`config.mk`:
```
export PLATFORM = asap7
export DESIGN_NAME = mux_arb_nto1
export DESIGN_NICKNAME = d
export VERILOG_FILES = /design/src/rtl/mux_arb_pkg.sv /design/src/rtl/rr_arbiter.sv /design/src/rtl/mux_arb_nto1.sv
export SDC_FILE = /design/constraint.sdc
export NUM_CORES = 1
export LEC_CHECK = 0
export BUFFER_PORTS_ARGS = -buffer_cell BUFx2_ASAP7_75t_R
export CAP_MARGIN = 30
export CORE_MARGIN = 1.2
export CORE_UTILIZATION = 49
export CORNER = TC
export DETAILED_ROUTE_END_ITERATION = 10
export HOLD_SLACK_MARGIN = 10.0
export PLACE_DENSITY = 0.81
export SLEW_MARGIN = 25
export SYNTH_ARGS = -nofsm -noshare
export SYNTH_HDL_FRONTEND = slang
export SYNTH_SLANG_ARGS = --single-unit
```
`constraint.sdc`:
```
# times in ps, capacitances in fF
create_clock -name clk -period 360 [get_ports clk]
set_input_delay 54 -clock clk [delete_from_list [all_inputs] [get_ports clk]]
set_output_delay 54 -clock clk [all_outputs]
set_load 2 [all_outputs]
```
`src/rtl/mux_arb_pkg.sv`:
```
// Shared constants, lock-state encoding and pointer helper for the N:1 arbitrating mux.
package mux_arb_pkg;

    localparam int MODE_SEL = 0;
    localparam int MODE_RR  = 1;

    typedef enum logic {
        ST_IDLE   = 1'b0,
        ST_LOCKED = 1'b1
    } lock_state_e;

    function automatic int unsigned next_ptr(input int unsigned ptr, input int unsigned n);
        return (ptr + 1 >= n) ? 0 : ptr + 1;
    endfunction

endpackage

```
`src/rtl/rr_arbiter.sv`:
```
// Round-robin arbiter: one-hot grant to the first requester at or after ptr, wrapping modulo N_CH.
module rr_arbiter #(
    parameter int N_CH = 4
) (
    input  logic [N_CH-1:0]         req,
    input  logic [$clog2(N_CH)-1:0] ptr,
    input  logic                    en,
    output logic [N_CH-1:0]         grant
);

    logic [2*N_CH-1:0] dbl_req;
    logic [2*N_CH-1:0] mask;
    logic [2*N_CH-1:0] masked;
    logic              found;

    // The upper copy is never masked, so a search past the top wraps to the low channels.
    always_comb begin
        dbl_req = {req, req};
        mask    = '0;
        for (int i = 0; i < 2*N_CH; i++) begin
            mask[i] = (i >= int'(ptr));
        end
        masked = dbl_req & mask;
        grant  = '0;
        found  = 1'b0;
        for (int i = 0; i < 2*N_CH; i++) begin
            if (en && !found && masked[i]) begin
                grant[i % N_CH] = 1'b1;
                found           = 1'b1;
            end
        end
    end

endmodule

```
`src/rtl/mux_arb_nto1.sv`:
```
// N-channel registered mux with valid/ready handshakes, external or round-robin selection
// and optional packet lock held from the first beat until in_last.
module mux_arb_nto1
    import mux_arb_pkg::*;
#(
    parameter int N_CH     = 4,
    parameter int W        = 8,
    parameter int MODE     = 1,
    parameter int PKT_LOCK = 1
) (
    input  logic                    clk,
    input  logic                    rst_n,
    input  logic [$clog2(N_CH)-1:0] sel,
    input  logic [N_CH-1:0]         in_valid,
    input  logic [N_CH*W-1:0]       in_data,
    input  logic [N_CH-1:0]         in_last,
    output logic [N_CH-1:0]         in_ready,
    output logic                    out_valid,
    output logic [W-1:0]            out_data,
    output logic                    out_last,
    output logic [$clog2(N_CH)-1:0] out_ch,
    input  logic                    out_ready
);

    localparam int PW = $clog2(N_CH);

    lock_state_e   state_q, state_d;
    logic [PW-1:0] lock_ch_q, lock_ch_d;
    logic [PW-1:0] rr_ptr_q, rr_ptr_d;
    logic          out_valid_q, out_valid_d;
    logic [W-1:0]  out_data_q, out_data_d;
    logic          out_last_q, out_last_d;
    logic [PW-1:0] out_ch_q, out_ch_d;

    logic            load;
    logic            locked;
    logic [N_CH-1:0] lock_mask;
    logic [N_CH-1:0] rr_req;
    logic [N_CH-1:0] rr_gnt;
    logic [N_CH-1:0] sel_gnt;
    logic [N_CH-1:0] gnt;
    logic [N_CH-1:0] xfer_oh;
    logic            xfer;
    logic [W-1:0]    mux_data;
    logic            mux_last;
    logic [PW-1:0]   xfer_idx;

    assign load   = !out_valid_q || out_ready;
    assign locked = (PKT_LOCK != 0) && (state_q == ST_LOCKED);

    // While a packet is open only its channel may compete, regardless of sel or pointer.
    always_comb begin
        lock_mask            = '0;
        lock_mask[lock_ch_q] = 1'b1;
        rr_req               = locked ? (in_valid & lock_mask) : in_valid;
        sel_gnt              = '0;
        if (locked) begin
            sel_gnt = in_valid & lock_mask;
        end else if (32'(sel) < N_CH && in_valid[sel]) begin
            sel_gnt[sel] = 1'b1;
        end
    end

    rr_arbiter #(
        .N_CH (N_CH)
    ) u_rr_arbiter (
        .req   (rr_req),
        .ptr   (rr_ptr_q),
        .en    (load),
        .grant (rr_gnt)
    );

    assign gnt      = (MODE == MODE_RR) ? rr_gnt : sel_gnt;
    assign in_ready = gnt & {N_CH{load & rst_n}};
    assign xfer_oh  = in_ready & in_valid;
    assign xfer     = |xfer_oh;

    always_comb begin
        mux_data = '0;
        mux_last = 1'b0;
        xfer_idx = '0;
        for (int i = 0; i < N_CH; i++) begin
            mux_data = mux_data | (in_data[i*W +: W] & {W{xfer_oh[i]}});
            mux_last = mux_last | (in_last[i] & xfer_oh[i]);
            if (xfer_oh[i]) begin
                xfer_idx = PW'(i);
            end
        end
    end

    always_comb begin
        out_valid_d = out_valid_q;
        out_data_d  = out_data_q;
        out_last_d  = out_last_q;
        out_ch_d    = out_ch_q;
        rr_ptr_d    = rr_ptr_q;
        state_d     = state_q;
        lock_ch_d   = lock_ch_q;
        if (xfer) begin
            out_valid_d = 1'b1;
            out_data_d  = mux_data;
            out_last_d  = mux_last;
            out_ch_d    = xfer_idx;
        end else if (out_ready) begin
            out_valid_d = 1'b0;
        end
        // The pointer only moves at a packet boundary so a locked packet does not skew fairness.
        if (xfer && (mux_last || PKT_LOCK == 0)) begin
            rr_ptr_d = PW'(next_ptr(32'(xfer_idx), N_CH));
        end
        if (xfer && PKT_LOCK != 0) begin
            if (mux_last) begin
                state_d = ST_IDLE;
            end else begin
                state_d   = ST_LOCKED;
                lock_ch_d = xfer_idx;
            end
        end
    end

    always_ff @(posedge clk or negedge rst_n) begin
        if (!rst_n) begin
            state_q     <= ST_IDLE;
            lock_ch_q   <= '0;
            rr_ptr_q    <= '0;
            out_valid_q <= 1'b0;
            out_data_q  <= '0;
            out_last_q  <= 1'b0;
            out_ch_q    <= '0;
        end else begin
            state_q     <= state_d;
            lock_ch_q   <= lock_ch_d;
            rr_ptr_q    <= rr_ptr_d;
            out_valid_q <= out_valid_d;
            out_data_q  <= out_data_d;
            out_last_q  <= out_last_d;
            out_ch_q    <= out_ch_d;
        end
    end

    assign out_valid = out_valid_q;
    assign out_data  = out_data_q;
    assign out_last  = out_last_q;
    assign out_ch    = out_ch_q;

endmodule

```
==> reports/results.tsv, run 1 <==
stage	metric	value	unit
yosys	Avg Synthesized Cell Area	0.135	um2
floorplanning	Ports	61	
worst_setup_path	WP data arrival	329	ps
cts	H-tree level count	1	
yosys	Mapped Area	18.1	um2
timing	final setup fails	13	
yosys	Post-Syn Instances	134	
detailed_routing	routed wire length per instance	1.81	um
worst_setup_path	R2R cell count	11	
cts	clock-pin transition on the worst setup and hold timing paths	30	ps
worst_setup_path	CP max FO	6	
floorplanning	die extent in y	8.48	um
worst_setup_path	worst path required time	306	ps
worst_setup_path	RR Endpoint	out_data[7]	
floorplanning	total die area	71.8	um2
worst_setup_path	crit path to	in_ready[1]	
worst_setup_path	CP startpoint kind	flop	
detailed_routing	Routed Antenna Nets	0	
timing	RSZ-0062 raised after global routing	true	
power_and_ir_drop	Leak	24.9	nW
finish	Area Growth Syn to Fin	57.1	%
worst_setup_path	kind of critical path	reg -> out	
finish	fin nets	287	
global_route	largest net degree at the start of global routing	15	
finish	share of cells above drive strength 1	0.544	
detailed_routing	Via Count	1797	
status	status	complete, but fails checks	
run	Max-Cap Viols	0	
finish	# fillers	133	
worst_setup_path	Worst setup EP type	primary output	
place	input/output buffers	58	
timing	Fin. Hold Viols	0	
finish	Final Util	0.837	
yosys	register bit total from synthesis	17	
cts	TritonCTS Buffers	3	
detailed_routing	DR pass1 iterations	3	
detailed_routing	DRC viols	0	
timing	Slew Viols, Final	0	
global_route	vias in the first global route	1742	
timing	fmax	2610	MHz
cts	root buf cell	BUFx2	
yosys	Seq/Total Area, Yosys	0.356	
cts	CTS tree	built	
global_route	gr usage total	0.0835	
worst_setup_path	RR Startpoint	lock_ch_q[1]	
global_route	first-pass GRT wire length	744	um
timing	Tcrit/Tclk final	1.07	
timing	relative slew slack	0.808	
yosys	Unique masters post-synth	30	
timing	Final min period	383	ps
worst_setup_path	R2R Setup Slk	-19	ps
worst_setup_path	Critical Path Start	lock_ch_q[1]	
timing	clk_skew	3.10	ps
power_and_ir_drop	PwrDens	19200	mW/mm2
timing	setup TNS	-189	ps
cts	Clock Latency Late Sink	45	ps
detailed_routing	drt via density	6.35	
cts	maximum clock path buffer count	2	
floorplanning	die span in x	8.48	um
yosys	synthesis warning total	1	
global_route	Congestion Overflow GR	0	
timing	setup ws final	-23.5	ps
power_and_ir_drop	Peak supply drop	5.79	mV
power_and_ir_drop	Design Power	0.545	mW
detailed_routing	final WL	511	um
detailed_routing	initial DRC count	15	
timing	Worst Max-Slew Pin Slew	61.6	ps
place	routability congestion estimate	0.515	
finish	n_diodes	0	
floorplanning	row count	21	
min_path	HP Class	in -> async	
floorplanning	Core Area	34.0	um2
floorplanning	Initial Utilization	0.532	
status	violated checks	negative setup slack	
place	Place WS	-1.72	ps
cts	clock sink total	17	
place	HPWL Detailed	376	um
-- per-layer routing --
| metal | wire (um) | global-route usage | vias up |
|---|---|---|---|
| M3 | 239 | 0.158 | 147 |
| M2 | 150 | 0.162 | 924 |
| M5 | 57 | 0.0654 | 0 |
| M7 | 0 | 0 | - |
| M1 | - | - | 678 |
| M4 | 64 | 0.0308 | 48 |
| M6 | 0 | 0 | 0 |
-- where the power goes --
group	leakage [nW]	switching (mW)	internal [mW]
Combinational	21.6	0.175	0.211
Clock	0.273	0.0177	0.0114
Sequential	3.04	0.0268	0.104
-- sequential cells by signal, indices dropped and copies added, names as in the netlist --
signal     cells
out_data       8
lock_ch_q      2
out_ch         2
rr_ptr_q       2
locked         1
out_last       1
out_valid      1
-- through the flow --
step           area [um2]  hold slack [ps]  cells
6_report             28.4             14.4    283
4_1_cts              26.5             14.4    270
5_1_grt              28.4             11.7    283
3_5_place_dp         24.8             51.4    256
3_3_place_gp         24.8             51.2    256
2_1_floorplan        18.8             32.8    150
-- cells in the mapped netlist (all sizes together) --
cell | count | area (um2)
INV | 29 | 1.31
DFFASRHQN | 17 | 6.44
AOI21 | 11 | 1.28
AOI211 | 9 | 1.57
AND2 | 8 | 0.700
AO21 | 8 | 0.744
AO222 | 8 | 1.40
NAND2 | 7 | 0.612
BUF | 6 | 0.583
OR3 | 6 | 0.525
OR4 | 4 | 0.408
OA21 | 3 | 0.306
OAI22 | 3 | 0.437
AND3 | 2 | 0.175
AO32 | 2 | 0.233
NOR2 | 2 | 0.233
OR2 | 2 | 0.175
AND4 | 1 | 0.117
AND5 | 1 | 0.117
AO221 | 1 | 0.146
AO22 | 1 | 0.131
OA222 | 1 | 0.175
OA31 | 1 | 0.219
TIEHI | 1 | 0.0437
-- worst max-delay path, stage by stage, from the launching register on --
cell and delay, ps:
DFFASRHQNx1 84, INVx2 14, AO21x2 30, AO32x1 43, BUFx3 24, AOI211x1 16, AOI21x1 19, INVx2 15
BUFx6f 20, BUFx6f 16
-- repair_timing --
item / CTS / global route
hold endpoints to repair: 3 / 0
pin swaps: 10 / 16
gates resized for setup: 19 / 17
setup buffers: 9 / 13
setup endpoints to repair: 5 / 17
gates cloned: 0 / 0
hold buffers: 1 / 0
-- placed cells by master (no fill, tap or decap), types with 4 or more instances in the layout --
| cell | Yosys | final |
|---|---|---|
| AND2x2 | 8 | 8 |
| AO21x1 | 5 | 5 |
| AO222x2 | 8 | 8 |
| AOI211x1 | 9 | 9 |
| AOI21x1 | 11 | 11 |
| BUFx2 | 2 | 59 |
| BUFx3 | 2 | 24 |
| BUFx6f | 1 | 11 |
| DFFASRHQNx1 | 17 | 17 |
| INVx1 | 26 | 24 |
| NAND2x1 | 7 | 7 |
| OR3x1 | 6 | 6 |
| OR4x1 | 4 | 4 |
| TIEHIx1 | 1 | 17 |
-- cell type report --
cell class | count | area [um2] | share of cell area
clock buffer | 4 | 0.292 | 0.0103
inverter | 29 | 1.41 | 0.0497
multi-input combinational | 81 | 9.81 | 0.345
sequential | 17 | 6.44 | 0.227
tap | 42 | 1.22 | 0.0431
tie | 17 | 0.744 | 0.0262
timing repair buffer | 93 | 8.50 | 0.299
-- worst min-delay path by stage --
| stage | startpoint | end | slack (ps) | cells past startpoint |
|---|---|---|---|---|
| after floorplan | rst_n | lock_ch_q[0] | 33 | 0 |
| after global placement | rst_n | out_ch[0] | 51 | 1 |
| after detailed placement | rst_n | rr_ptr_q[1] | 51 | 1 |
| after CTS | rst_n | rr_ptr_q[1] | 14 | 2 |
| after global routing | rst_n | out_ch[0] | 12 | 2 |
| final | rst_n | rr_ptr_q[0] | 14 | 2 |
-- kinds of logic (layout without fill, tap and decap cells) --
| kind of cell | Yosys count | in the layout | share of synthesized area |
|---|---|---|---|
| simple gates | 33 | 33 | 0.169 |
| flops | 17 | 17 | 0.356 |
| buf+inv | 35 | 126 | 0.105 |
| compound gates | 48 | 48 | 0.367 |
| other cells | 1 | 17 | 0.00242 |
Power figures use the tool's default switching activity.
==> run 2, diff against run 1 <==
Settings changed: CTS_BUF_LIST set to BUFx16f_ASAP7_75t_R.
==> reports/results.tsv, run 2 (synthesized netlist as in run 1, its figures left out) <==
stage	metric	value	unit	change
status	status	complete, but fails checks		
status	violated checks	negative setup slack		
detailed_routing	DR WL M4	68	um	+6.3%
place	HPWL Detailed	376	um	unchanged
timing	relative slew slack	0.811		+0.00380
worst_setup_path	R2R Setup Slk	-12	ps	+7 ps
detailed_routing	Via Count	1795		-0.11%
finish	most frequent cells in the layout	BUFx2, INVx1, BUFx3		
floorplanning	die extent in y	8.48	um	unchanged
global_route	first-pass GRT wire length	765	um	+2.8%
cts	root buf cell	BUFx16f		
finish	# fillers	142		+6.8%
timing	RSZ-0062 raised after global routing	true		
cts	Post-CTS Hold Buffers	0		-1
timing	Slew Viols, Final	0		unchanged
timing	Worst Max-Slew Pin Slew	60.4	ps	-1.22 ps
global_route	gr usage total	0.0860		+0.00249
finish	leading cell type in the layout, fill and taps excluded	BUFx2		
floorplanning	Ports	61		unchanged
finish	FF/Latch Area	6.44	um2	unchanged
floorplanning	Initial Utilization	0.532		unchanged
min_path	HP Class	in -> async		
worst_setup_path	CP peak stage delay	79	ps	-5 ps
global_route	largest net degree at the start of global routing	15		unchanged
detailed_routing	final WL	550	um	+7.6%
timing	fmax	2690	MHz	+3.2%
finish	fin nets	282		-1.7%
detailed_routing	WL M2	165	um	+10%
finish	Area Growth Syn to Fin	55.4	%	
finish	number of flip-flops in the largest register	8		unchanged
cts	Clock Latency Late Sink	36	ps	-9 ps
place	input/output buffers	58		unchanged
timing	Final min period	372	ps	-11.9 ps
worst_setup_path	kind of critical path	reg -> reg		
cts	clock sink total	17		unchanged
timing	clk_skew	1.35	ps	-1.75 ps
worst_setup_path	crit-path cells	INVx2 > AO21x2 > AO32x1 > BUFx3 > AOI211x1 > AOI21x1 > INVx2 > BUFx6f > BUFx6f > AO222x2 > OR3x1 > OA21x2		
timing	setup TNS	-86.1	ps	+103 ps
detailed_routing	initial DRC count	40		+25
global_route	vias in the first global route	1764		+1.3%
cts	clock-pin transition on the worst setup and hold timing paths	10	ps	-20 ps
place	routability congestion estimate	0.515		unchanged
worst_setup_path	CP top delay family	compound AO/OA/AOI/OAI gates		
worst_setup_path	Crit-path slowest cell	DFFASRHQNx1		
floorplanning	total die area	71.8	um2	unchanged
power_and_ir_drop	Leak	24.3	nW	-2.3%
cts	TritonCTS Buffers	3		unchanged
finish	share of cells above drive strength 1	0.530		-0.0139
run	Max-Cap Viols	0		unchanged
worst_setup_path	critical path buffer and inverter count	5		unchanged
detailed_routing	Routed Antenna Nets	0		unchanged
worst_setup_path	Worst setup EP type	flop		
timing	Fin. Hold Viols	0		unchanged
floorplanning	row count	21		unchanged
floorplanning	Core Area	34.0	um2	unchanged
finish	n_diodes	0		unchanged
worst_setup_path	RR Endpoint	out_data[5]		
cts	maximum clock path buffer count	2		unchanged
finish	footprint of the multi-input gates	9.81	um2	unchanged
worst_setup_path	WP data arrival	401	ps	+71 ps
detailed_routing	WL M3	251	um	+5.0%
worst_setup_path	worst path required time	389	ps	+83 ps
worst_setup_path	RR Startpoint	lock_ch_q[1]		
cts	H-tree level count	1		unchanged
detailed_routing	DRC viols	0		unchanged
timing	final setup fails	14		+1
power_and_ir_drop	Peak supply drop	6.18	mV	+6.7%
worst_setup_path	R2R cell count	12		+1
timing	Tcrit/Tclk final	1.03		-0.0329
power_and_ir_drop	Design Power	0.555	mW	+1.8%
cts	CTS tree	built		
detailed_routing	DR pass1 iterations	4		+1
timing	setup ws final	-11.6	ps	+11.9 ps
floorplanning	die span in x	8.48	um	unchanged
global_route	Congestion Overflow GR	0		unchanged
worst_setup_path	CP max FO	6		unchanged
power_and_ir_drop	PwrDens	19700	mW/mm2	+3.0%
detailed_routing	drt via density	6.46		+1.7%
worst_setup_path	CP startpoint kind	flop		
detailed_routing	routed wire length per instance	1.98	um	+9.6%
run 2: cell count changes in the layout (fill, tap and decap cells not counted), sizes merged:
cell / change
INV: +2
BUF: -7
run 2: per-stage QoR:
stage	util	hold slack [ps]	instance area, um2	setup WS, ps	cells
after floorplan	-	32.8	18.8	15.6	150
after global placement	0.731	51.2	24.8	2.24	256
after detailed placement	0.731	51.4	24.8	-1.72	256
after CTS	0.799	13.3	27.1	-2.21	271
after global routing	0.827	11.6	28.1	-21.4	278
final	0.827	13.2	28.1	-11.6	278
run 2: area by class of cell:
cell class / instances / share of cell area
clock buffers: 3 / 0.0342
clock inverters: 1 / 0.00156
inverters: 29 / 0.0498
multi-input cells: 81 / 0.349
flip-flops and latches: 17 / 0.229
well taps: 42 / 0.0436
tie cells: 17 / 0.0265
repair buffers: 87 / 0.264
repair inverters: 1 / 0.00207
run 2: metal layers:
layer  track usage  part of all wire  vias up
M1               -                 -      668
M2           0.167              0.30      906
M3           0.169              0.46      170
M4          0.0243              0.12       51
M5          0.0654              0.12        0
M6               0                 0        0
M7               0                 0        -
run 2: repair_timing:
action,4_1_cts,5_1_grt
gates cloned,0,1
resized for setup,13,11
pin swaps,9,4
endpoints found under the setup margin,5,18
setup buffers,11,6
run 2: report_power, final:
| group | internal, mW | switching (mW) |
|---|---|---|
| sequential | 0.105 | 0.0273 |
| combinational | 0.174 | 0.167 |
| clock | 0.0582 | 0.0236 |
| total | 0.337 | 0.218 |
run 2: how the worst max path moves through the flow:
| stage | from | endpoint | slack (ps) | cells after the start |
|---|---|---|---|---|
| after floorplan | lock_ch_q[1] | out_data[0] | 16 | 9 |
| after global placement | lock_ch_q[1] | lock_ch_q[1] | 2 | 9 |
| after detailed placement | lock_ch_q[1] | lock_ch_q[1] | -2 | 9 |
| after CTS | lock_ch_q[1] | out_data[5] | -2 | 12 |
| after global routing | lock_ch_q[1] | out_data[5] | -21 | 12 |
| final | lock_ch_q[1] | out_data[5] | -12 | 12 |
==> run 3, diff against run 2 <==
Clock period 360 ps to 345 ps, I/O delays scaled along.
==> reports/results.tsv, run 3 (synthesized netlist as in run 1, its figures left out) <==
stage	metric	value	unit	change
power_and_ir_drop	Leak	26.9	nW	+11%
timing	Final min period	371	ps	
detailed_routing	DR pass1 iterations	3		-1
floorplanning	die span in x	8.48	um	unchanged
worst_setup_path	CP top delay family	compound AO/OA/AOI/OAI gates		
timing	fmax	2700	MHz	
worst_setup_path	kind of critical path	reg -> out		
cts	Clock Latency Late Sink	36	ps	about the same
cts	root buf cell	BUFx16f		
floorplanning	total die area	71.8	um2	unchanged
timing	final setup fails	19		+5
run	Max-Cap Viols	0		unchanged
timing	Worst Max-Slew Pin Slew	62.4	ps	+2.08 ps
min_path	HP Class	in -> async		
worst_setup_path	Worst path most repeated cell	BUFx6f		
timing	Slew Viols, Final	0		unchanged
worst_setup_path	critical path buffer and inverter count	4		-1
timing	Fin Hold WS	24.7	ps	+11.5 ps
cts	CTS tree	built		
finish	leading cell type in the layout, fill and taps excluded	BUFx2		
worst_setup_path	Crit-path slowest cell	DFFASRHQNx1		
power_and_ir_drop	Design Power	0.634	mW	+14%
place	input/output buffers	58		unchanged
place	Placed Cells	266		+3.9%
detailed_routing	routed wire length per instance	1.98	um	-0.13%
timing	Fin. Hold Viols	0		unchanged
finish	fin nets	294		+4.3%
floorplanning	Core Area	34.0	um2	unchanged
detailed_routing	Routed Antenna Nets	0		unchanged
place	HPWL Detailed	397	um	+5.5%
cts	H-tree level count	1		unchanged
detailed_routing	drt via density	6.48		+0.29%
floorplanning	Ports	61		unchanged
finish	# fillers	111		-22%
status	status	complete, but fails checks		
worst_setup_path	worst path required time	293	ps	-96 ps
place	routability congestion estimate	0.523		+1.5%
worst_setup_path	CP max FO	4		-2
worst_setup_path	Worst setup EP type	primary output		
timing	setup ws final	-25.7	ps	-14.1 ps
worst_setup_path	CP peak stage delay	71	ps	-8 ps
power_and_ir_drop	Peak supply drop	6.80	mV	+9.9%
floorplanning	row count	21		unchanged
cts	TritonCTS Buffers	3		unchanged
cts	clock sink total	17		unchanged
cts	maximum clock path buffer count	2		unchanged
timing	relative slew slack	0.805		-0.00649
floorplanning	Initial Utilization	0.532		unchanged
timing	Tcrit/Tclk final	1.07		
finish	number of flip-flops in the largest register	8		unchanged
power_and_ir_drop	PwrDens	21400	mW/mm2	+8.2%
finish	share of cells above drive strength 1	0.560		+0.0308
finish	Final Non-Filler Cells	290		+4.3%
status	violated checks	negative setup slack		
global_route	largest net degree at the start of global routing	17		+2
global_route	vias in the first global route	1883		+6.7%
detailed_routing	initial DRC count	36		-10%
timing	clk_skew	1.64	ps	+0.292 ps
worst_setup_path	CP startpoint kind	flop		
cts	clock-pin transition on the worst setup and hold timing paths	11	ps	+2 ps
detailed_routing	Via Count	1878		+4.6%
worst_setup_path	crit-path cells	BUFx3 > AO21x1 > AO32x1 > OR4x1 > AO21x2 > INVx2 > BUFx6f > BUFx6f		
worst_setup_path	WP data arrival	319	ps	-82 ps
floorplanning	die extent in y	8.48	um	unchanged
detailed_routing	DRC viols	0		unchanged
global_route	first-pass GRT wire length	868	um	+13%
global_route	Congestion Overflow GR	0		unchanged
finish	Area Growth Syn to Fin	64.1	%	
global_route	gr usage total	0.0975		+0.0114
timing	RSZ-0062 raised after global routing	true		
finish	most frequent cells in the layout	BUFx2, BUFx3, INVx1		
detailed_routing	final WL	573	um	+4.2%
finish	n_diodes	0		unchanged
[run 3: cell count changes in the layout (fill, tap and decap cells not counted), sizes merged]
| cell | previous run | this run |
|---|---|---|
| BUF | 90 | 103 |
| INV | 31 | 30 |
[run 3: layout make-up]
| cell class | count | area (um2) | share of cell area |
|---|---|---|---|
| multi-input cells | 81 | 9.87 | 0.333 |
| repair buffers | 100 | 8.91 | 0.300 |
| flip-flops and latches | 17 | 6.44 | 0.217 |
| inverters | 29 | 1.44 | 0.0486 |
| well taps | 42 | 1.22 | 0.0413 |
| clock buffers | 3 | 0.962 | 0.0324 |
| tie cells | 17 | 0.744 | 0.0250 |
| clock inverters | 1 | 0.0875 | 0.00295 |
[run 3: power breakdown]
| group | leakage [nW] | switching (mW) | internal, mW |
|---|---|---|---|
| sequential | 3.04 | 0.0278 | 0.109 |
| combinational | 22.3 | 0.190 | 0.218 |
| clock | 1.64 | 0.0276 | 0.0616 |
[run 3: worst paths after layout]
| kind | from | to | slack, ps | cells after the start |
|---|---|---|---|---|
| max | lock_ch_q[0] | in_ready[2] | -26 | 8 |
| min | rst_n | rr_ptr_q[1] | 25 | 2 |
| max reg2reg | lock_ch_q[1] | locked | -22 | 10 |
| min reg2reg | out_data[3] | out_data[3] | 59 | 1 |
| max in group asynchronous | rst_n | out_valid | 265 | 3 |
| min in group clk | in_last[2] | rr_ptr_q[0] | 42 | 3 |
[run 3: worst reg2reg max path, stage by stage (launching register included)]
cell and delay [ps]:
DFFASRHQNx1 81, INVx2 17, AO21x2 26, AO32x1 37
BUFx6f 23, OA31x2 29, OR2x6 27, AND4x2 44
BUFx6f 26, BUFx6f 20, AO21x2 20
[run 3: repair_timing]
item | 4_1_cts | 5_1_grt
cloned | 1 | 0
gates resized for setup | 24 | 10
pin swaps | 10 | 20
hold endpoints to repair | 1 | 0
hold buffers | 1 | 0
setup buffers | 9 | 9
setup endpoints to repair | 18 | 21
[run 3: through the flow]
step	cell area [um2]	TNS [ps]	util	setup slack (ps)
finish	29.7	-328	0.873	-25.7
global route	29.7	-502	0.873	-32.2
global placement	25.8	-37.9	0.760	-7.16
detailed placement	25.8	-134	0.760	-15.4
CTS	28.4	-191	0.837	-16.9
floorplan	18.8	0	-	0.551
[run 3: layer usage]
layer | global-route usage | vias to the layer above | routed length (um)
M4 | 0.0266 | 45 | 71
M6 | 0 | 0 | 0
M7 | 0 | - | 0
M5 | 0.0519 | 0 | 41
M2 | 0.191 | 963 | 175
M3 | 0.207 | 178 | 284
M1 | - | 692 | -
